This design was run with modified .lib files in place of the original ASAP7 PDK's. Gate delays, capacitances and power were changed (see the excerpt below), so these are not the results of the original ASAP7. The PDK's .lef, .gds and wire RC files are unchanged.

**config.mk**
```make
export PLATFORM = asap7
export DESIGN_NAME = eth_frame_recv
export DESIGN_NICKNAME = d
export VERILOG_FILES = /design/src/rtl/eth_frame_recv.sv
export SDC_FILE = /design/constraint.sdc
export NUM_CORES = 1
export LEC_CHECK = 0
export BUFFER_PORTS_ARGS = -buffer_cell BUFx2_ASAP7_75t_R
export CAP_MARGIN = 20
export CORE_MARGIN = 2
export CORE_UTILIZATION = 54
export CORNER = TC
export CTS_BUF_LIST = BUFx16f_ASAP7_75t_R
export DETAILED_ROUTE_END_ITERATION = 12
export PLACE_DENSITY_LB_ADDON = 0.2
export SLEW_MARGIN = 30
export SYNTH_ARGS = -nofsm -noshare
export SYNTH_HDL_FRONTEND = slang
export SYNTH_SLANG_ARGS = --single-unit
export TC_NLDM_LIB_FILES = /design/modified/asap7sc7p5t_AO_RVT_TT_nldm_211120.lib /design/modified/asap7sc7p5t_INVBUF_RVT_TT_nldm_220122.lib /design/modified/asap7sc7p5t_OA_RVT_TT_nldm_211120.lib /design/modified/asap7sc7p5t_SIMPLE_RVT_TT_nldm_211120.lib /design/modified/asap7sc7p5t_SEQ_RVT_TT_nldm_220123.lib
```
**constraint.sdc**
```tcl
# times in ps, capacitances in fF
create_clock -name clk -period 250 [get_ports clk]
set_input_delay 25 -clock clk [delete_from_list [all_inputs] [get_ports clk]]
set_output_delay 25 -clock clk [all_outputs]
set_load 5 [all_outputs]
```
**src/rtl/eth_frame_recv.sv**
```systemverilog
// eth_frame_recv
// Receive side of the local-link loopback. Parses the 14-byte Ethernet header
// (destination MAC, source MAC, EtherType), then packs the payload bytes into
// 32-bit words with the first byte in [7:0]. Reports status for every frame
// and keeps saturating counts of good and dropped frames.
//
// Ports:
//   clk, rst                  local-link clock, synchronous active-high reset
//   rx_en                     enable, registered onto rx_dst_rdy
//   rx_data, rx_sof, rx_eof,
//   rx_src_rdy, rx_dst_rdy    local-link byte sink
//   word_out, word_valid,
//   word_bytes                packed payload words (1-4 valid bytes)
//   src_mac                   source MAC of the last frame that passed the header checks
//   frame_done, frame_good,
//   pay_len                   per-frame strobe, held status and payload length
//   frame_cnt, drop_cnt       saturating good / dropped frame counters
//
// state | meaning
// IDLE  | waiting for a start-of-frame beat
// HEAD  | receiving header bytes 1..13
// DATA  | packing payload bytes into words
// DROP  | discarding bytes until eof (bad header or truncated)

module eth_frame_recv #(
    parameter logic [47:0] MAC_ADDR    = 48'hda0203040506,
    parameter logic [15:0] ETHERTYPE   = 16'h0800,
    parameter int          MAX_PAYLOAD = 1420,
    parameter bit          CHECK_MAC   = 1'b1
) (
    input  logic        clk,
    input  logic        rst,
    input  logic        rx_en,
    input  logic [7:0]  rx_data,
    input  logic        rx_sof,
    input  logic        rx_eof,
    input  logic        rx_src_rdy,
    output logic        rx_dst_rdy,
    output logic [31:0] word_out,
    output logic        word_valid,
    output logic [2:0]  word_bytes,
    output logic [47:0] src_mac,
    output logic        frame_done,
    output logic        frame_good,
    output logic [10:0] pay_len,
    output logic [15:0] frame_cnt,
    output logic [15:0] drop_cnt
);

    typedef enum logic [1:0] {IDLE, HEAD, DATA, DROP} state_t;

    localparam logic [10:0] MAX_LEN = 11'(MAX_PAYLOAD);

    state_t      state_q, state_d;
    logic [3:0]  hdr_cnt_q, hdr_cnt_d;
    logic        err_q, err_d;
    logic        trunc_q, trunc_d;
    logic [47:0] shadow_q, shadow_d;
    logic [10:0] pay_cnt_q, pay_cnt_d;
    logic [31:0] lanes_q, lanes_d;
    logic        rx_dst_rdy_q, rx_dst_rdy_d;
    logic [31:0] word_out_q, word_out_d;
    logic        word_valid_q, word_valid_d;
    logic [2:0]  word_bytes_q, word_bytes_d;
    logic [47:0] src_mac_q, src_mac_d;
    logic        frame_done_q, frame_done_d;
    logic        frame_good_q, frame_good_d;
    logic [10:0] pay_len_q, pay_len_d;
    logic [15:0] frame_cnt_q, frame_cnt_d;
    logic [15:0] drop_cnt_q, drop_cnt_d;

    logic        beat;
    logic [3:0]  byte_idx;
    logic [7:0]  exp_byte;
    logic        chk_byte;
    logic        byte_bad;
    logic [1:0]  lane;
    logic [31:0] lanes_wr;
    logic [10:0] pay_next;
    logic [10:0] drop_len;
    logic [1:0]  drop_inc;
    logic        frame_inc;
    logic [16:0] drop_sum;

    assign beat     = rx_src_rdy & rx_dst_rdy_q;
    // a start-of-frame byte is always header byte 0, even when it aborts a frame
    assign byte_idx = rx_sof ? 4'd0 : hdr_cnt_q;
    assign lane     = pay_cnt_q[1:0];
    assign pay_next = pay_cnt_q + 11'd1;
    // bytes already handed out as words; nothing when the header failed
    assign drop_len = (state_q == DATA || (state_q == DROP && trunc_q)) ? pay_cnt_q : 11'd0;

    always_comb begin
        exp_byte = 8'h00;
        chk_byte = 1'b0;
        case (byte_idx)
            4'd0:  begin exp_byte = MAC_ADDR[47:40];  chk_byte = CHECK_MAC; end
            4'd1:  begin exp_byte = MAC_ADDR[39:32];  chk_byte = CHECK_MAC; end
            4'd2:  begin exp_byte = MAC_ADDR[31:24];  chk_byte = CHECK_MAC; end
            4'd3:  begin exp_byte = MAC_ADDR[23:16];  chk_byte = CHECK_MAC; end
            4'd4:  begin exp_byte = MAC_ADDR[15:8];   chk_byte = CHECK_MAC; end
            4'd5:  begin exp_byte = MAC_ADDR[7:0];    chk_byte = CHECK_MAC; end
            4'd12: begin exp_byte = ETHERTYPE[15:8];  chk_byte = 1'b1;      end
            4'd13: begin exp_byte = ETHERTYPE[7:0];   chk_byte = 1'b1;      end
            default: ;
        endcase
    end

    assign byte_bad = chk_byte && (rx_data != exp_byte);

    // lanes above the one being written are always zero, so a flush of
    // lanes_wr already has its unused upper bytes cleared
    always_comb begin
        lanes_wr = lanes_q;
        lanes_wr[{lane, 3'b000} +: 8] = rx_data;
    end

    always_comb begin
        state_d      = state_q;
        hdr_cnt_d    = hdr_cnt_q;
        err_d        = err_q;
        trunc_d      = trunc_q;
        shadow_d     = shadow_q;
        pay_cnt_d    = pay_cnt_q;
        lanes_d      = lanes_q;
        rx_dst_rdy_d = rx_en;
        word_out_d   = word_out_q;
        word_valid_d = 1'b0;
        word_bytes_d = word_bytes_q;
        src_mac_d    = src_mac_q;
        frame_done_d = 1'b0;
        frame_good_d = frame_good_q;
        pay_len_d    = pay_len_q;
        drop_inc     = 2'd0;
        frame_inc    = 1'b0;

        if (beat) begin
            if (rx_sof) begin
                if (state_q != IDLE) begin
                    frame_done_d = 1'b1;
                    frame_good_d = 1'b0;
                    pay_len_d    = drop_len;
                    drop_inc     = 2'd1;
                    if (state_q == DATA && lane != 2'd0) begin
                        word_out_d   = lanes_q;
                        word_valid_d = 1'b1;
                        word_bytes_d = {1'b0, lane};
                    end
                end
                hdr_cnt_d = 4'd1;
                err_d     = byte_bad;
                trunc_d   = 1'b0;
                pay_cnt_d = 11'd0;
                lanes_d   = 32'd0;
                state_d   = HEAD;
                if (rx_eof) begin
                    // runt; if it also aborted a frame both drops are counted
                    frame_done_d = 1'b1;
                    frame_good_d = 1'b0;
                    if (state_q == IDLE) pay_len_d = 11'd0;
                    drop_inc     = drop_inc + 2'd1;
                    state_d      = IDLE;
                end
            end else begin
                case (state_q)
                    HEAD: begin
                        hdr_cnt_d = hdr_cnt_q + 4'd1;
                        if (byte_bad) err_d = 1'b1;
                        if (hdr_cnt_q >= 4'd6 && hdr_cnt_q <= 4'd11)
                            shadow_d = {shadow_q[39:0], rx_data};
                        if (hdr_cnt_q == 4'd13 && !(err_q || byte_bad)) begin
                            src_mac_d = shadow_q;
                            if (rx_eof) begin
                                frame_done_d = 1'b1;
                                frame_good_d = 1'b1;
                                pay_len_d    = 11'd0;
                                frame_inc    = 1'b1;
                                state_d      = IDLE;
                            end else begin
                                state_d = DATA;
                            end
                        end else if (rx_eof) begin
                            frame_done_d = 1'b1;
                            frame_good_d = 1'b0;
                            pay_len_d    = 11'd0;
                            drop_inc     = 2'd1;
                            state_d      = IDLE;
                        end else if (hdr_cnt_q == 4'd13) begin
                            state_d = DROP;
                        end
                    end
                    DATA: begin
                        lanes_d   = lanes_wr;
                        pay_cnt_d = pay_next;
                        if (lane == 2'd3 || rx_eof || pay_next == MAX_LEN) begin
                            word_out_d   = lanes_wr;
                            word_valid_d = 1'b1;
                            word_bytes_d = {1'b0, lane} + 3'd1;
                            lanes_d      = 32'd0;
                        end
                        if (rx_eof) begin
                            frame_done_d = 1'b1;
                            frame_good_d = 1'b1;
                            pay_len_d    = pay_next;
                            frame_inc    = 1'b1;
                            state_d      = IDLE;
                        end else if (pay_next == MAX_LEN) begin
                            trunc_d = 1'b1;
                            state_d = DROP;
                        end
                    end
                    DROP: begin
                        if (rx_eof) begin
                            frame_done_d = 1'b1;
                            frame_good_d = 1'b0;
                            pay_len_d    = drop_len;
                            drop_inc     = 2'd1;
                            state_d      = IDLE;
                        end
                    end
                    default: ;
                endcase
            end
        end

        frame_cnt_d = (frame_inc && frame_cnt_q != 16'hFFFF) ? frame_cnt_q + 16'd1 : frame_cnt_q;
        drop_sum    = {1'b0, drop_cnt_q} + {15'd0, drop_inc};
        drop_cnt_d  = drop_sum[16] ? 16'hFFFF : drop_sum[15:0];
    end

    always_ff @(posedge clk) begin
        if (rst) begin
            state_q      <= IDLE;
            hdr_cnt_q    <= 4'd0;
            err_q        <= 1'b0;
            trunc_q      <= 1'b0;
            shadow_q     <= 48'd0;
            pay_cnt_q    <= 11'd0;
            lanes_q      <= 32'd0;
            rx_dst_rdy_q <= 1'b0;
            word_out_q   <= 32'd0;
            word_valid_q <= 1'b0;
            word_bytes_q <= 3'd0;
            src_mac_q    <= 48'd0;
            frame_done_q <= 1'b0;
            frame_good_q <= 1'b0;
            pay_len_q    <= 11'd0;
            frame_cnt_q  <= 16'd0;
            drop_cnt_q   <= 16'd0;
        end else begin
            state_q      <= state_d;
            hdr_cnt_q    <= hdr_cnt_d;
            err_q        <= err_d;
            trunc_q      <= trunc_d;
            shadow_q     <= shadow_d;
            pay_cnt_q    <= pay_cnt_d;
            lanes_q      <= lanes_d;
            rx_dst_rdy_q <= rx_dst_rdy_d;
            word_out_q   <= word_out_d;
            word_valid_q <= word_valid_d;
            word_bytes_q <= word_bytes_d;
            src_mac_q    <= src_mac_d;
            frame_done_q <= frame_done_d;
            frame_good_q <= frame_good_d;
            pay_len_q    <= pay_len_d;
            frame_cnt_q  <= frame_cnt_d;
            drop_cnt_q   <= drop_cnt_d;
        end
    end

    assign rx_dst_rdy = rx_dst_rdy_q;
    assign word_out   = word_out_q;
    assign word_valid = word_valid_q;
    assign word_bytes = word_bytes_q;
    assign src_mac    = src_mac_q;
    assign frame_done = frame_done_q;
    assign frame_good = frame_good_q;
    assign pay_len    = pay_len_q;
    assign frame_cnt  = frame_cnt_q;
    assign drop_cnt   = drop_cnt_q;

endmodule
```
**asap7_excerpts/config.mk**
```make
# Some lines of asap7/config.mk
# A value set with ?= is a default, which the design's own settings replace.
export DONT_USE_CELLS          = *x1p*_ASAP7* *xp*_ASAP7*
export DONT_USE_CELLS          += SDF* ICG*
export IO_PLACER_H             ?= M4
export IO_PLACER_V             ?= M5
export MIN_ROUTING_LAYER       ?= M2
export MIN_CLK_ROUTING_LAYER   ?= M4
export MAX_ROUTING_LAYER       ?= M7
```
**asap7_excerpts/tech.lef**
```lef
# Some lines of asap7/lef/asap7_tech_1x_201209.lef
LAYER M2
  TYPE ROUTING ;
  DIRECTION HORIZONTAL ;
  WIDTH 0.018 ;
  PITCH 0.045 0.036 ;
END M2
LAYER M3
  TYPE ROUTING ;
  DIRECTION VERTICAL ;
  PITCH 0.036 ;
  WIDTH 0.018 ;
END M3
LAYER M4
  TYPE ROUTING ;
  DIRECTION HORIZONTAL ;
  PITCH 0.048 ;
  WIDTH 0.024 ;
END M4
LAYER M5
  TYPE ROUTING ;
  DIRECTION VERTICAL ;
  PITCH 0.048 ;
  WIDTH 0.024 ;
END M5
LAYER M6
  TYPE ROUTING ;
  DIRECTION HORIZONTAL ;
  PITCH 0.064 ;
  WIDTH 0.032 ;
END M6
LAYER M7
  TYPE ROUTING ;
  DIRECTION VERTICAL ;
  PITCH 0.064 ;
  WIDTH 0.032 ;
  TYPE ROUTING ;
  DIRECTION VERTICAL ;
END M7
# Some lines of asap7/lef/asap7sc7p5t_28_R_1x_220121a.lef
SITE asap7sc7p5t
  CLASS CORE ;
  SIZE 0.054 BY 0.270 ;
END asap7sc7p5t
```
**asap7_excerpts/setRC.tcl**
```tcl
# Some lines of asap7/setRC.tcl
# kohm/um and fF/um, for estimates until the routed wires are extracted.
set_layer_rc -layer M2 -resistance 4.62311E-02 -capacitance 1.84542E-01
set_layer_rc -layer M3 -resistance 3.63251E-02 -capacitance 1.53955E-01
set_layer_rc -layer M4 -resistance 2.03083E-02 -capacitance 1.89434E-01
set_layer_rc -layer M5 -resistance 1.93005E-02 -capacitance 1.71593E-01
set_layer_rc -layer M6 -resistance 1.18619E-02 -capacitance 1.76146E-01
set_layer_rc -layer M7 -resistance 1.25311E-02 -capacitance 1.47030E-01
set_wire_rc -signal -resistance 3.23151E-02 -capacitance 1.73323E-01
set_wire_rc -clock -resistance 5.13971E-02 -capacitance 1.44549E-01
```
**asap7_excerpts/modified/cells.lib**
```liberty
/* modified .lib (not the original values) */
/* An excerpt, not the whole library; the values are the modified ones that the flow read. It holds,
   for a selection of cell families, the type with the most total area after synthesis of run 1. It
   also covers part of the worst setup path after synthesis of run 1. Some of that path's arcs have
   their delay table, with only the index points near the path's slews and loads. Where several
   tables fit an arc's edges, the slowest sets its delay; tables that set no delay on this path are
   left out. The other tables are samples, cut to their first index points. All files have the units
   and conditions of the first. Everything else is left out. */
/* /design/modified/asap7sc7p5t_AO_RVT_TT_nldm_211120.lib (modified) */
library (asap7sc7p5t_AO_RVT_TT_nldm_211120) {
  delay_model : table_lookup;
  capacitive_load_unit (1,ff);
  leakage_power_unit : "1pW";
  time_unit : "1ps";
  voltage_unit : "1V";
  nom_voltage : 0.7;
  lu_table_template (delay_template_7x7_x1) {
    variable_1 : input_net_transition;
    variable_2 : total_output_net_capacitance;
  }
  cell (AOI211x1_ASAP7_75t_R) {
    area : 0.17496;
    leakage_power () {
      value : 43.1371;
    }
    pin (Y) {
      direction : output;
      function : "(!A1 * !B * !C) + (!A2 * !B * !C)";
      max_capacitance : 46.08;
    }
    pin (A1) {
      direction : input;
      capacitance : 0.763857;
    }
    pin (A2) {
      direction : input;
      capacitance : 0.841704;
    }
    pin (B) {
      direction : input;
      capacitance : 0.819025;
    }
    pin (C) {
      direction : input;
      capacitance : 0.896697;
    }
  }
  cell (AOI21x1_ASAP7_75t_R) {
    area : 0.11664;
    pin (Y) {
      direction : output;
      function : "(!A1 * !B) + (!A2 * !B)";
      max_capacitance : 23.04;
      timing () {
        related_pin : "A2";
        timing_sense : negative_unate;
        timing_type : combinational;
        cell_rise (delay_template_7x7_x1) {
          index_1 ("5, 10");
          index_2 ("0.36, 0.72, 1.44");
          values ( \
            "6.25955, 7.27991, 9.28857", \
            "7.24555, 8.25354, 10.287" \
          );
        }
      }
    }
    pin (A1) {
      direction : input;
      capacitance : 1.03464;
    }
    pin (A2) {
      direction : input;
      capacitance : 0.895859;
    }
    pin (B) {
      direction : input;
      capacitance : 1.05496;
    }
  }
}
/* /design/modified/asap7sc7p5t_INVBUF_RVT_TT_nldm_220122.lib (modified) */
library (asap7sc7p5t_INVBUF_RVT_TT_nldm_211120) {
  lu_table_template (delay_template_7x7_x1) {
    variable_1 : input_net_transition;
    variable_2 : total_output_net_capacitance;
  }
  power_lut_template (power_template_7x7_x1) {
    variable_1 : input_transition_time;
    variable_2 : total_output_net_capacitance;
  }
  cell (BUFx2_ASAP7_75t_R) {
    area : 0.0729;
    leakage_power () {
      value : 115.962;
    }
    pin (Y) {
      direction : output;
      function : "A";
      max_capacitance : 92.16;
      timing () {
        related_pin : "A";
        timing_sense : positive_unate;
        timing_type : combinational;
        cell_fall (delay_template_7x7_x1) {
          index_1 ("10, 20, 40");
          index_2 ("5.76, 11.52, 23.04");
          values ( \
            "15.0987, 20.2284, 30.2292", \
            "16.9682, 22.152, 32.1479", \
            "20.514, 25.6644, 35.6158" \
          );
        }
      }
      internal_power () {
        related_pin : "A";
        rise_power (power_template_7x7_x1) {
          index_1 ("5, 10");
          index_2 ("1.44, 2.88, 5.76");
          values ( \
            "0.133821, 0.14022, 0.145999", \
            "0.131014, 0.136882, 0.143426" \
          );
        }
      }
    }
    pin (A) {
      direction : input;
      capacitance : 0.438109;
    }
  }
  cell (INVx1_ASAP7_75t_R) {
    area : 0.04374;
    leakage_power () {
      value : 38.3691;
    }
    pin (Y) {
      direction : output;
      function : "!A";
      max_capacitance : 46.08;
      timing () {
        related_pin : "A";
        timing_sense : negative_unate;
        timing_type : combinational;
        cell_rise (delay_template_7x7_x1) {
          index_1 ("10, 20, 40");
          index_2 ("2.88, 5.76");
          values ( \
            "11.4265, 18.9671", \
            "13.9686, 21.422", \
            "18.6358, 26.3749" \
          );
        }
      }
    }
    pin (A) {
      direction : input;
      capacitance : 0.731515;
    }
  }
}
/* /design/modified/asap7sc7p5t_OA_RVT_TT_nldm_211120.lib (modified) */
library (asap7sc7p5t_OA_RVT_TT_nldm_211120) {
  lu_table_template (delay_template_7x7_x1) {
    variable_1 : input_net_transition;
    variable_2 : total_output_net_capacitance;
  }
  power_lut_template (power_template_7x7_x1) {
    variable_1 : input_transition_time;
    variable_2 : total_output_net_capacitance;
  }
  cell (OA211x2_ASAP7_75t_R) {
    area : 0.11664;
    leakage_power () {
      value : 99.821;
    }
    pin (Y) {
      direction : output;
      function : "(A1 * B * C) + (A2 * B * C)";
      max_capacitance : 92.16;
      timing () {
        related_pin : "C";
        timing_sense : positive_unate;
        timing_type : combinational;
        when : "(A1 * A2 * B)";
        cell_fall (delay_template_7x7_x1) {
          index_1 ("5, 10");
          index_2 ("1.44, 2.88");
          values ( \
            "22.2035, 24.6364", \
            "23.1887, 25.6358" \
          );
        }
      }
      internal_power () {
        related_pin : "C";
        when : "(!A1 * A2 * B)";
        rise_power (power_template_7x7_x1) {
          index_1 ("5, 10");
          index_2 ("1.44, 2.88, 5.76");
          values ( \
            "0.102173, 0.105529, 0.109817", \
            "0.101102, 0.104534, 0.109117" \
          );
        }
      }
    }
    pin (A1) {
      direction : input;
      capacitance : 0.400235;
    }
    pin (A2) {
      direction : input;
      capacitance : 0.423865;
    }
    pin (B) {
      direction : input;
      capacitance : 0.322926;
    }
    pin (C) {
      direction : input;
      capacitance : 0.331652;
    }
  }
}
/* /design/modified/asap7sc7p5t_SIMPLE_RVT_TT_nldm_211120.lib (modified) */
library (asap7sc7p5t_SIMPLE_RVT_TT_nldm_211120) {
  lu_table_template (delay_template_7x7_x1) {
    variable_1 : input_net_transition;
    variable_2 : total_output_net_capacitance;
  }
  cell (AND2x2_ASAP7_75t_R) {
    area : 0.08748;
    leakage_power () {
      value : 106.348;
    }
    pin (Y) {
      direction : output;
      function : "(A * B)";
      max_capacitance : 92.16;
    }
    pin (A) {
      direction : input;
      capacitance : 0.434993;
    }
    pin (B) {
      direction : input;
      capacitance : 0.47369;
    }
  }
  cell (AND5x1_ASAP7_75t_R) {
    area : 0.11664;
    pin (Y) {
      direction : output;
      function : "(A * B * C * D * E)";
      max_capacitance : 368.64;
      timing () {
        related_pin : "C";
        timing_sense : positive_unate;
        timing_type : combinational;
        cell_rise (delay_template_7x7_x1) {
          index_1 ("20, 40");
          index_2 ("5.76, 11.52");
          values ( \
            "36.6338, 50.5198", \
            "38.7611, 52.6601" \
          );
        }
      }
    }
    pin (A) {
      direction : input;
      capacitance : 0.463909;
    }
    pin (B) {
      direction : input;
      capacitance : 0.420896;
    }
    pin (C) {
      direction : input;
      capacitance : 0.420061;
    }
    pin (D) {
      direction : input;
      capacitance : 0.421356;
    }
    pin (E) {
      direction : input;
      capacitance : 0.454522;
    }
  }
  cell (FAx1_ASAP7_75t_R) {
    area : 0.20412;
    leakage_power () {
      value : 135.801;
    }
    pin (CON) {
      direction : output;
      function : "(!A * !B) + (!A * !CI) + (!B * !CI)";
      max_capacitance : 46.08;
      timing () {
        related_pin : "CI";
        timing_sense : negative_unate;
        timing_type : combinational;
        when : "(!A * B)";
        cell_rise (delay_template_7x7_x1) {
          index_1 ("5, 10");
          index_2 ("0.72, 1.44, 2.88");
          values ( \
            "12.4146, 16.3204, 23.9725", \
            "13.4484, 17.338, 24.9964" \
          );
        }
      }
    }
    pin (SN) {
      direction : output;
      function : "(A * B * !CI) + (A * !B * CI) + (!A * B * CI) + (!A * !B * !CI)";
      max_capacitance : 46.08;
    }
    pin (A) {
      direction : input;
      capacitance : 1.58946;
    }
    pin (B) {
      direction : input;
      capacitance : 1.73714;
    }
    pin (CI) {
      direction : input;
      capacitance : 1.30018;
    }
  }
  cell (NAND2x1_ASAP7_75t_R) {
    area : 0.08748;
    leakage_power () {
      value : 51.0919;
    }
    pin (Y) {
      direction : output;
      function : "(!A) + (!B)";
      max_capacitance : 46.08;
      timing () {
        related_pin : "A";
        timing_sense : negative_unate;
        timing_type : combinational;
        cell_fall (delay_template_7x7_x1) {
          index_1 ("10, 20, 40, 80");
          index_2 ("1.44, 2.88");
          values ( \
            "6.34555, 8.76264", \
            "7.62172, 10.2009", \
            "9.45928, 12.4741", \
            "11.8975, 15.7558" \
          );
        }
      }
    }
    pin (A) {
      direction : input;
      capacitance : 0.930772;
    }
    pin (B) {
      direction : input;
      capacitance : 0.930911;
    }
  }
  cell (NOR2x1_ASAP7_75t_R) {
    area : 0.08748;
    leakage_power () {
      value : 41.852;
    }
    pin (Y) {
      direction : output;
      function : "(!A * !B)";
      max_capacitance : 46.08;
      timing () {
        related_pin : "B";
        timing_sense : negative_unate;
        timing_type : combinational;
        cell_fall (delay_template_7x7_x1) {
          index_1 ("10, 20, 40");
          index_2 ("0.72, 1.44");
          values ( \
            "7.79237, 9.92586", \
            "10.0466, 12.7573", \
            "13.1393, 16.834" \
          );
        }
      }
    }
    pin (A) {
      direction : input;
      capacitance : 1.07146;
    }
    pin (B) {
      direction : input;
      capacitance : 1.08838;
    }
  }
  cell (OR2x2_ASAP7_75t_R) {
    area : 0.08748;
    pin (Y) {
      direction : output;
      function : "(A) + (B)";
      max_capacitance : 92.16;
      timing () {
        related_pin : "B";
        timing_sense : positive_unate;
        timing_type : combinational;
        cell_fall (delay_template_7x7_x1) {
          index_1 ("5, 10");
          index_2 ("1.44, 2.88");
          values ( \
            "13.4167, 15.4463", \
            "14.2182, 16.2383" \
          );
        }
      }
    }
    pin (A) {
      direction : input;
      capacitance : 0.526986;
    }
    pin (B) {
      direction : input;
      capacitance : 0.541595;
    }
  }
  cell (OR3x1_ASAP7_75t_R) {
    area : 0.08748;
    leakage_power () {
      value : 42.4782;
    }
    pin (Y) {
      direction : output;
      function : "(A) + (B) + (C)";
      max_capacitance : 46.08;
    }
    pin (A) {
      direction : input;
      capacitance : 0.615169;
    }
    pin (B) {
      direction : input;
      capacitance : 0.575184;
    }
    pin (C) {
      direction : input;
      capacitance : 0.575482;
    }
  }
  cell (XNOR2x2_ASAP7_75t_R) {
    area : 0.16038;
    leakage_power () {
      value : 208.153;
    }
    pin (Y) {
      direction : output;
      function : "(A * B) + (!A * !B)";
      max_capacitance : 92.16;
      timing () {
        related_pin : "B";
        timing_sense : positive_unate;
        timing_type : combinational;
        when : "A";
        cell_fall (delay_template_7x7_x1) {
          index_1 ("5, 10");
          index_2 ("1.44, 2.88");
          values ( \
            "19.3557, 22.0294", \
            "20.2709, 22.9509" \
          );
        }
      }
    }
    pin (A) {
      direction : input;
      capacitance : 0.855936;
    }
    pin (B) {
      direction : input;
      capacitance : 0.827506;
    }
  }
}
/* /design/modified/asap7sc7p5t_SEQ_RVT_TT_nldm_220123.lib (modified) */
library (asap7sc7p5t_SEQ_RVT_TT_nldm_220123) {
  lu_table_template (delay_template_7x7) {
    variable_1 : input_net_transition;
    variable_2 : total_output_net_capacitance;
  }
  power_lut_template (passive_power_template_7x1) {
    variable_1 : input_transition_time;
  }
  cell (DFFHQNx1_ASAP7_75t_R) {
    area : 0.2916;
    leakage_power () {
      value : 181.492;
    }
    pin (QN) {
      direction : output;
      function : "IQN";
      max_capacitance : 46.08;
      timing () {
        related_pin : "CLK";
        timing_sense : non_unate;
        timing_type : rising_edge;
        cell_fall (delay_template_7x7) {
          index_1 ("5, 10, 20");
          index_2 ("0.72, 1.44, 2.88");
          values ( \
            "24.5141, 27.3397, 31.8302", \
            "25.4531, 28.2779, 32.7689", \
            "27.2196, 30.0453, 34.5353" \
          );
        }
      }
    }
    pin (CLK) {
      direction : input;
      capacitance : 0.403526;
      internal_power () {
        when : "(!D * !QN)";
        fall_power (passive_power_template_7x1) {
          index_1 ("5, 10");
          values ( \
            "0.591052, 0.587517" \
          );
        }
      }
    }
    pin (D) {
      direction : input;
      capacitance : 0.474999;
    }
    ff (IQN,IQNN) {
      clocked_on : "CLK";
      next_state : "!D";
    }
  }
}
```
(results with the modified .lib)
=== Cells and area after synthesis of run 1, for the excerpt's cell types ===
{| class="wikitable"
|+ Instances and area
! cell type !! count !! total area (um2)
|-
| DFFHQNx1 || 229 || 66.776
|-
| OA211x2 || 151 || 17.613
|-
| BUFx2 || 199 || 14.507
|-
| NAND2x1 || 147 || 12.860
|-
| INVx1 || 189 || 8.267
|-
| AOI211x1 || 36 || 6.299
|-
| NOR2x1 || 56 || 4.899
|-
| AND2x2 || 54 || 4.724
|-
| OR3x1 || 41 || 3.587
|-
| XNOR2x2 || 15 || 2.406
|-
| AOI21x1 || 16 || 1.866
|-
| OR2x2 || 16 || 1.400
|-
| AND5x1 || 4 || 0.467
|-
| FAx1 || 1 || 0.204
|-
| types not in the excerpt (22) || 207 || 21.710
|-
| all cells || 1361 || 167.583
|}

=== Worst setup path after synthesis of run 1, arc by arc ===
OpenSTA, ideal clock, no wires.

* Path kind: register to register
* Clock arrival at the launching flip-flop: 0.0 ps

{| class="wikitable"
|+ Arcs
! cell type !! pins !! edges !! slew at the input (ps) !! load (fF) !! arc delay (ps) !! output arrival (ps)
|-
| DFFHQNx1 || CLK -> QN || rise -> fall || 0.0 || 1.29 || 25.8 || 25.8
|-
| BUFx2 || A -> Y || fall -> fall || 12.8 || 6.12 || 15.9 || 41.7
|-
| INVx1 || A -> Y || fall -> rise || 13.2 || 3.36 || 13.5 || 55.2
|-
| AND5x1 || C -> Y || rise -> rise || 21.2 || 1.09 || 25.5 || 80.7
|-
| NOR2x1 || B -> Y || rise -> fall || 11.7 || 0.32 || 7.0 || 87.7
|-
| OA211x2 || C -> Y || fall -> fall || 7.5 || 2.04 || 23.7 || 111.4
|-
| AND3x1 || B -> Y || fall -> fall || 10.6 || 1.38 || 11.2 || 122.6
|-
| AO21x1 || A2 -> Y || fall -> fall || 7.4 || 0.53 || 13.3 || 135.9
|-
| AO21x1 || A2 -> Y || fall -> fall || 6.2 || 1.28 || 15.3 || 151.2
|-
| OR2x2 || B -> Y || fall -> fall || 9.6 || 1.30 || 14.0 || 165.2
|-
| FAx1 || CI -> CON || fall -> rise || 6.3 || 1.79 || 18.4 || 183.6
|-
| NAND2x1 || A -> Y || rise -> fall || 34.6 || 1.85 || 9.8 || 193.4
|-
| OR5x1 || E -> Y || fall -> fall || 10.5 || 0.74 || 27.6 || 221.0
|-
| XNOR2x2 || B -> Y || fall -> fall || 9.6 || 0.90 || 19.2 || 240.2
|-
| AOI21x1 || A2 -> Y || fall -> rise || 7.5 || 0.48 || 7.1 || 247.2
|}

* Data arrival time: 247.2 ps
* Data required time: 239.1 ps
* Setup slack: -8.1 ps

(results with the modified .lib)
==> results of run 1 <==
-- cells in the final DEF, fill, tap and decap left out, types with 2 or more instances in the layout --
| master | instances |
|---|---|
| AND2x2 | 54 |
| AND3x1 | 20 |
| AND4x1 | 7 |
| AND5x1 | 4 |
| AO21x1 | 57 |
| AO221x1 | 3 |
| AO32x1 | 3 |
| AOI211x1 | 36 |
| AOI21x1 | 16 |
| BUFx16f | 15 |
| BUFx2 | 144 |
| BUFx3 | 52 |
| BUFx6f | 7 |
| DFFHQNx1 | 229 |
| INVx1 | 189 |
| INVx2 | 6 |
| INVx3 | 2 |
| INVx4 | 2 |
| NAND2x1 | 147 |
| NAND3x1 | 2 |
| NOR2x1 | 56 |
| OA211x2 | 151 |
| OA21x2 | 41 |
| OA22x2 | 3 |
| OAI21x1 | 15 |
| OAI22x1 | 11 |
| OR2x2 | 16 |
| OR3x1 | 41 |
| OR4x1 | 11 |
| OR5x1 | 10 |
| XNOR2x2 | 15 |
| XOR2x2 | 3 |
-- final timing paths --
path / start / to / slack [ps] / cells past startpoint
setup / recovery: hdr_cnt_q[2] / drop_cnt[10] / -0.3 / 13
hold / removal: rx_en / rx_dst_rdy / 9 / 3
setup reg to reg: hdr_cnt_q[2] / drop_cnt[10] / -0.3 / 13
hold reg to reg: lanes_q[26] / lanes_q[26] / 30 / 1
-- cells in the mapped netlist (11+ instances only) --
cell,n
OR3x1,41
BUFx3,13
AND3x1,20
BUFx2,199
AOI21x1,16
XNOR2x2,15
NOR2x1,56
AOI211x1,36
OR4x1,11
OA21x2,41
NAND2x1,147
OAI21x1,15
OR2x2,16
OA211x2,151
OAI22x1,11
INVx1,189
AND2x2,54
AO21x1,57
DFFHQNx1,229
-- routing by layer --
layer	vias up	wire (um)	track usage
M1	4400	-	-
M2	6006	1300	0.193
M3	526	1640	0.175
M4	105	298	0.0242
M5	0	109	0.0152
M6	0	0	0
M7	-	0	0
-- stage by stage --
stage                     instance area [um2]  power (W)   util  instances
after global placement                    171    0.00124  0.563       1471
after CTS                                 177    0.00193  0.583       1502
after floorplan                           168    0.00123      -       1361
after global routing                      177    0.00196  0.584       1504
after detailed placement                  171    0.00124  0.563       1471
final                                     177    0.00191  0.584       1504
-- flip-flops by register name, indices dropped and copies added, names as in the netlist, 2 cells and up --
name and cells:
state_q 2, src_mac 48, frame_cnt 16, drop_cnt 16, lanes_q 32, pay_cnt_q 11, word_out 32, pay_len 11
word_bytes 3, hdr_cnt_q 4, shadow_q 48
-- power groups by stage --
| stage | clock (W) | sequential, W | combinational, W |
|---|---|---|---|
| floorplan | 0 | 0.00116 | 0.0000627 |
| global placement | 0 | 0.00116 | 0.0000776 |
| detailed placement | 0 | 0.00116 | 0.0000779 |
| CTS | 0.000703 | 0.00114 | 0.0000784 |
| global route | 0.000733 | 0.00114 | 0.0000823 |
| finish | 0.000692 | 0.00114 | 0.0000781 |
-- worst max-delay path: stages (launching register included) --
cell      delay [ps]
DFFHQNx1          29
XOR2x2            25
AND4x1            18
XNOR2x2           25
OA21x2            10
AND3x1            10
AO21x1            14
AO21x1            15
OR2x2             14
FAx1              18
NAND2x1           10
OR5x1             27
XNOR2x2           19
AOI21x1            7
-- kinds of logic after synthesis --
| group | after synthesis | share of synthesized area |
|---|---|---|
| buffers and inverters | 403 | 0.144 |
| AND/OR/NAND/NOR | 368 | 0.197 |
| AO/OA/AOI/OAI | 341 | 0.241 |
| flip-flops | 229 | 0.398 |
| XOR/XNOR | 18 | 0.0172 |
| adder cells (fa/ha/maj) | 2 | 0.00200 |
-- area by class of cell --
cell class,instances,area [um2]
fillers,1594,126
clock buffers,15,4.81
repair buffers,203,16.1
multi-input cells,729,76.6
inverters,189,8.31
well taps,128,3.73
flip-flops and latches,229,66.8
clock inverters,11,0.744
-- what timing repair did --
item | CTS | global route
endpoints found under the setup margin | 1 | 2
setup buffers | 4 | 2
endpoints found under the hold margin | 1 | 0
hold buffers | 1 | 0
resized for setup | 1 | 0
pin swaps | 6 | 4
==> reports/qor.yml, run 1 <==
outcome: "complete, but fails checks"
violations: "negative setup slack"
clk_latency_ps: 35
cp_max_fo: 3
whs_ps: 8.98
pre_cts_ws_ps: -4.92
first_pass_iters: 4
power_density_mw_per_mm2: 10800
synthCells: 1361
yosysUniqueCellTypes: 36
fin_crit_ps: 250
leakagePower_nw: 130
netlist_area_um2: 168
combPwrFrac: 0.041
synth.area.top_cells: "DFFHQNx1 40%, OA211x2 11%, BUFx2 8.7%, NAND2x1 7.7%, INVx1 4.9%"
cts_tree: "done"
max-vdd-ir-drop_mv: 4.44
synth-seq-cells: 229
drv_slew: 0
p_int_w: 0.00149
clock-sinks: 229
start_kind: "flop"
finalWirelength_um: 3360
drive_above_1_share: 0.375
die_height_um: 21.6
setup-violations-final: 1
synth_top_area_cell: "DFFHQNx1"
drc: 0
ios: 144
via_per_inst: 7.34
core_area_um2: 303
fmax_ghz: 4.00
layout_setup_ws_ps: -0.258
area_growth_pct: 5.66
synthFlopType: "DFFHQNx1"
antennaDiodeCount: 0
num_rows: 64
syn_nets: 1376
relSlewSlack: 0.711
cts_made_buffers: 15
die_area_um2: 467
hpwl_um: 2440
clock_path_buffers: 3
grt_pass1_vias: 9902
ys_async_sr_fraction: 0
drt_iter0_drc: 386
path_clk_slew_ps: 10
cp-end-kind: "flop"
min_path_type: "input pin to flop"
gr-usage-all-layers: 0.0844
p_switching_w: 0.000417
cts_root_buffer: "BUFx16f"
crit_type: "flop to flop"
nNetsFinal: 1382
period_share: 1.00
portBuffers: 143
fp.dieW_um: 21.6
grt_max_degree: 72
yosysTopAreaCellShare: 0.398
skew_ps: 4.15
tns_ps: -0.258
grt_overflow: 0
cp_data_required_time_ps: 276
grt_first_pass_wirelength_um: 5210
hold_viol: 0
h-tree-depth: 1
pwr-share-clk: 0.362
start_util: 0.553
arrival_ps: 276
worst_pin_slew_ps: 92.5
seq_power_share: 0.597
cap_viol_max_count: 0
switching_share: 0.218
rsz0062_at_grt: "true"
vias: 11000
syn_area_per_cell_um2: 0.123
place.gp.congestion: 0.577
wl_per_cell_um: 2.23
ant_nets: 0
synth.yosys.seq_area_share: 0.398
yosysWarnings: 1
No activity file was read; power rests on OpenSTA's default activity.
==> run 2, diff against run 1 <==
--- a/config.mk
+++ b/config.mk
@@ -7,7 +7,7 @@
 export LEC_CHECK = 0
 export BUFFER_PORTS_ARGS = -buffer_cell BUFx2_ASAP7_75t_R
 export CAP_MARGIN = 20
-export CORE_MARGIN = 2
+export CORE_MARGIN = 1.5
 export CORE_UTILIZATION = 54
 export CORNER = TC
 export CTS_BUF_LIST = BUFx16f_ASAP7_75t_R
==> constraint.sdc (replaced) <==
# times in ps, capacitances in fF
create_clock -name clk -period 230 [get_ports clk]
set_input_delay 23 -clock clk [delete_from_list [all_inputs] [get_ports clk]]
set_output_delay 23 -clock clk [all_outputs]
set_load 5 [all_outputs]
(results with the modified .lib)
==> reports/qor.yml, run 2 (same netlist as run 1, synthesis figures left out) <==
outcome: "complete, but fails checks"
violations: "negative setup slack"
min_path_cells: 3  # unchanged
hpwl_um: 2300  # -5.8%
grt_pass1_vias: 9880  # -0.22%
first_pass_iters: 7  # +3
setup-violations-final: 3  # +2
antennaDiodeCount: 0  # unchanged
skew_ps: 5.20  # +1.05 ps
timing.rr.end: "drop_cnt[14]"
r2r_slack_ps: -22  # -22 ps
portBuffers: 143  # unchanged
start_util: 0.551  # -0.00169
relSlewSlack: 0.753  # +0.0419
drv_slew: 0  # unchanged
switching_share: 0.213  # -0.00559
arrival_ps: 280  # +4 ps
h-tree-depth: 1  # unchanged
worstHoldEndpoint: "rx_dst_rdy"
leakagePower_nw: 132  # +1.2%
finalWirelength_um: 3180  # -5.3%
vias: 11000  # -0.39%
clk_latency_ps: 36  # about the same
final_common_cell: "DFFHQNx1"
r2r-start: "hdr_cnt_q[2]"
grt_max_degree: 90  # +25%
cp_data_required_time_ps: 258  # -18 ps
fin_util: 0.584  # about the same
seq_power_share: 0.602  # +0.005
min_path_type: "input pin to flop"
grt_first_pass_wirelength_um: 5020  # -3.6%
nNetsFinal: 1389  # +0.51%
clock-sinks: 229  # unchanged
tns_ps: -59.8  # -59.5 ps
max-vdd-ir-drop_mv: 5.22  # +17%
gr-usage-all-layers: 0.0868  # +0.00237
whs_ps: 6.14  # -2.84 ps
p_int_w: 0.00162  # +8.5%
period_share: 1.10  # +0.0965
r2r_cells: 15  # +2
drt_iter0_drc: 411  # +6.5%
cts_root_buffer: "BUFx16f"
hold_viol: 0  # unchanged
fp.dieW_um: 20.6  # -4.6%
drive_above_1_share: 0.375  # about the same
start_kind: "flop"
via_per_inst: 7.28  # -0.79%
fin_crit_ps: 252  # +2.18 ps
area_growth_pct: 6.09
pre_cts_ws_ps: -24.0  # -19.1 ps
path_clk_slew_ps: 12  # +2 ps
grt_overflow: 0  # unchanged
worst_pin_slew_ps: 79.1  # -13.4 ps
place.gp.congestion: 0.557  # -3.5%
pwr-share-clk: 0.356  # -0.006
num_rows: 64  # unchanged
fmax_ghz: 3.96  # -0.86%
cp-end-kind: "flop"
die_height_um: 20.6  # -4.6%
p_switching_w: 0.000438  # +5.0%
hp-start: "rx_en"
cts_made_buffers: 15  # unchanged
clock_path_buffers: 3  # unchanged
cp_max_fo: 10  # +7
final_cell_mix: "229 x DFFHQNx1, 193 x INVx1, 151 x OA211x2"
power_density_mw_per_mm2: 11600  # +7.3%
rsz0062_at_grt: "true"
cap_viol_max_count: 0  # unchanged
cts_tree: "done"
combPwrFrac: 0.041  # about the same
drc: 0  # unchanged
core_area_um2: 304  # +0.31%
ant_nets: 0  # unchanged
wl_per_cell_um: 2.10  # -5.7%
crit_type: "flop to flop"
layout_setup_ws_ps: -22.4  # -22.2 ps
ios: 144  # unchanged
die_area_um2: 425  # -9.0%
==> run 2: worst max-delay path, stage by stage, from the launching register on <==
cell and delay [ps]:
DFFHQNx1 28, BUFx3 15, AND2x2 12, AO21x1 16
AO22x1 17, OA211x2 19, AND3x1 10, AO21x1 14
AO21x1 16, OR2x2 14, FAx1 19, NAND2x1 10
BUFx3 9, OR4x1 19, XNOR2x2 19, AOI21x1 7
==> run 2: per-layer routing <==
metal  GRT usage  vias up  wire length (um)
M7             0        -                 0
M6             0        0                 0
M5        0.0216        2               125
M4        0.0189      112               247
M3         0.175      549              1530
M2         0.205     5918              1270
M1             -     4413                 -
==> run 2: area by class of cell <==
| type | count | area [um2] |
|---|---|---|
| repair buffers | 210 | 16.9 |
| multi-input cells | 729 | 76.7 |
| clock inverters | 10 | 0.569 |
| flip-flops and latches | 229 | 66.8 |
| well taps | 128 | 3.73 |
| clock buffers | 15 | 4.81 |
| inverters | 189 | 8.30 |
| fillers | 1652 | 126 |
==> run 2: worst max-delay path by stage <==
stage / slack (ps) / depth (start not counted) / from / end
global placement: -23 / 14 / hdr_cnt_q[2] / drop_cnt[10]
detailed placement: -24 / 14 / hdr_cnt_q[2] / drop_cnt[10]
floorplan: -25 / 14 / hdr_cnt_q[0] / drop_cnt[10]
CTS: -24 / 14 / hdr_cnt_q[2] / drop_cnt[10]
finish: -22 / 15 / hdr_cnt_q[2] / drop_cnt[14]
global route: -31 / 15 / hdr_cnt_q[2] / drop_cnt[14]
==> run 2: through the flow <==
step / std cells / power, W / cell area (um2)
2_1_floorplan: 1361 / 0.00133 / 168
5_1_grt: 1510 / 0.00210 / 178
3_5_place_dp: 1479 / 0.00135 / 172
6_report: 1510 / 0.00206 / 178
4_1_cts: 1510 / 0.00207 / 178
3_3_place_gp: 1479 / 0.00135 / 172
==> run 2: power groups by stage <==
stage	clock network (W)	registers [W]	logic (W)
floorplan	0	0.00126	0.0000680
global placement	0	0.00126	0.0000851
detailed placement	0	0.00126	0.0000851
CTS	0.000742	0.00124	0.0000860
global route	0.000773	0.00124	0.0000903
finish	0.000734	0.00124	0.0000854
==> run 2: what timing repair did <==
| action | CTS | global route |
|---|---|---|
| hold buffers | 1 | 0 |
| pin swaps | 4 | 0 |
| gates resized for setup | 3 | 0 |
| hold endpoints to repair | 1 | 0 |
| endpoints found under the setup margin | 3 | 4 |
| setup buffers | 5 | 0 |
==> run 3, diff against run 2 <==
--- a/config.mk
+++ b/config.mk
@@ -7,12 +7,15 @@
 export LEC_CHECK = 0
 export BUFFER_PORTS_ARGS = -buffer_cell BUFx2_ASAP7_75t_R
 export CAP_MARGIN = 20
+export CELL_PAD_IN_SITES_DETAIL_PLACEMENT = 2
+export CELL_PAD_IN_SITES_GLOBAL_PLACEMENT = 2
 export CORE_MARGIN = 1.5
-export CORE_UTILIZATION = 54
+export CORE_UTILIZATION = 35
 export CORNER = TC
 export CTS_BUF_LIST = BUFx16f_ASAP7_75t_R
 export DETAILED_ROUTE_END_ITERATION = 12
 export PLACE_DENSITY_LB_ADDON = 0.2
+export SETUP_SLACK_MARGIN = 20.0
 export SLEW_MARGIN = 30
 export SYNTH_ARGS = -nofsm -noshare
 export SYNTH_HDL_FRONTEND = slang
(results with the modified .lib)
==> reports/qor.yml, run 3 (same netlist as run 1, synthesis figures left out) <==
finalWirelength_um: 4110  # +29%
cp_max_fo: 7  # -3
fmax_ghz: 3.84  # -3.1%
vias: 11500  # +4.3%
arrival_ps: 286  # +6 ps
rsz0062_at_grt: "true"
grt_first_pass_wirelength_um: 6200  # +23%
path_clk_slew_ps: 10  # -2 ps
min_path_type: "input pin to flop"
start_util: 0.356  # -0.195
outcome: "complete, but fails checks"
grt_pass1_vias: 11100  # +13%
hold_viol: 0  # unchanged
drive_above_1_share: 0.409  # +0.0341
area_growth_pct: 12.2
relSlewSlack: 0.735  # -0.0179
ant_nets: 0  # unchanged
setup-violations-final: 52  # +49
drv_slew: 0  # unchanged
cp_data_required_time_ps: 256  # -2 ps
timing.rr.end: "drop_cnt[10]"
core_area_um2: 471  # +55%
layout_setup_ws_ps: -30.4  # -7.95 ps
die_height_um: 24.9  # +21%
cp-end-kind: "flop"
clk_latency_ps: 37  # +2 ps
die_area_um2: 619  # +46%
fp.dieW_um: 24.9  # +21%
fin_util: 0.399  # -0.185
power_density_mw_per_mm2: 11400  # -1.7%
period_share: 1.13  # +0.0346
cts_made_buffers: 16  # +1
r2r_slack_ps: -30  # -8 ps
drc: 0  # unchanged
num_rows: 80  # +25%
violations: "negative setup slack"
place.gp.congestion: 0.564  # +1.2%
nNetsFinal: 1438  # +3.5%
fin_crit_ps: 260  # +7.95 ps
final_common_cell: "DFFHQNx1"
crit_type: "flop to flop"
cts_root_buffer: "BUFx16f"
worst_pin_slew_ps: 84.8  # +5.71 ps
via_per_inst: 7.20  # -1.2%
drt_iter0_drc: 268  # -35%
r2r_cells: 15  # unchanged
setup.worst_path.start: "hdr_cnt_q[1]"
antennaDiodeCount: 0  # unchanged
cap_viol_max_count: 0  # unchanged
clock_path_buffers: 3  # unchanged
portBuffers: 143  # unchanged
leakagePower_nw: 152  # +15%
final_cell_mix: "229 x DFFHQNx1, 190 x INVx1, 151 x OA211x2"
gr-usage-all-layers: 0.0772  # -0.00960
top_usage_layer: "M2"
grt_use_m4: 0.0174  # -0.00158
first_pass_iters: 4  # -3
cts_tree: "done"
clock-sinks: 229  # unchanged
start_kind: "flop"
r2r-start: "hdr_cnt_q[1]"
grt_max_degree: 49  # -46%
whs_ps: 4.42  # -1.72 ps
use_m3: 0.164  # -0.0112
ios: 144  # unchanged
wl_per_cell_um: 2.58  # +22%
skew_ps: 5.62  # +0.414 ps
critPathCapture: "drop_cnt[10]"
max-vdd-ir-drop_mv: 7.24  # +39%
grt.m2_usage: 0.175  # -0.0298
grt_overflow: 0  # unchanged
h-tree-depth: 1  # unchanged
hpwl_um: 2840  # +23%
==> run 3: cell types whose count changed in the layout (fill, tap and decap cells not counted), sizes merged <==
cell  previous run  this run
BUF            225       275
INV            199       200
==> run 3: power breakdown <==
part           leakage [nW]  internal, W  switching (W)
Combinational           104    0.0000268      0.0000653
Clock                  7.83     0.000405       0.000404
Sequential             39.6      0.00124     0.00000205
==> run 3: routing by layer <==
metal | share of wire | wire length (um) | vias to the layer above
M3 | 0.49 | 2030 | 400
M5 | 0.037 | 151 | 2
M6 | 0 | 0 | 0
M7 | 0 | 0 | -
M4 | 0.051 | 208 | 137
M1 | - | - | 4513
M2 | 0.42 | 1720 | 6410
==> run 3: worst min path at each step <==
stage                              to  cells after the start  slack, ps         from
after CTS                  rx_dst_rdy                      3          4        rx_en
after global routing       rx_dst_rdy                      3          4        rx_en
after global placement    lanes_q[31]                      1         30  lanes_q[31]
after detailed placement  lanes_q[30]                      1         30  lanes_q[30]
after floorplan            rx_dst_rdy                      1         27        rx_en
final                      rx_dst_rdy                      3          4        rx_en
==> run 3: what timing repair did <==
item                                   CTS  global route
pin swaps                               22            22
setup endpoints to repair               75            81
hold buffers                             1             0
gates cloned                            14             0
gates resized for setup                 71            13
endpoints found under the hold margin    1             0
setup buffers                           20            11
==> run 3: critical path: stages, from the launching register on <==
cell and delay, ps:
DFFHQNx1 28, BUFx3 12, BUFx6f 10, AND2x4 10, AO21x1 17, AND5x1 15
OA21x2 15, AND3x4 14, AO21x1 13, AO21x1 16, OR2x2 15, FAx1 20
NAND2x1 11, OR5x1 27, XNOR2x2 20, AOI21x1 7
==> run 3: final cells by class <==
type	instances	area, um2
well taps	160	4.67
fillers	2782	283
clock inverters	11	0.656
clock buffers	17	5.45
multi-input cells	729	77.8
flip-flops and latches	229	66.8
inverters	189	8.30
repair buffers	258	24.4
==> run 3: through the flow <==
stage / total power [W] / TNS (ps) / instances / cell area (um2) / worst slack [ps]
after detailed placement: 0.00135 / -87.3 / 1519 / 173 / -31.7
after global routing: 0.00220 / -889 / 1593 / 188 / -35.7
after global placement: 0.00135 / -73.3 / 1519 / 173 / -28.2
after floorplan: 0.00133 / -51.9 / 1361 / 168 / -25.2
final: 0.00214 / -627 / 1593 / 188 / -30.4
after CTS: 0.00216 / -184 / 1582 / 186 / -29.8
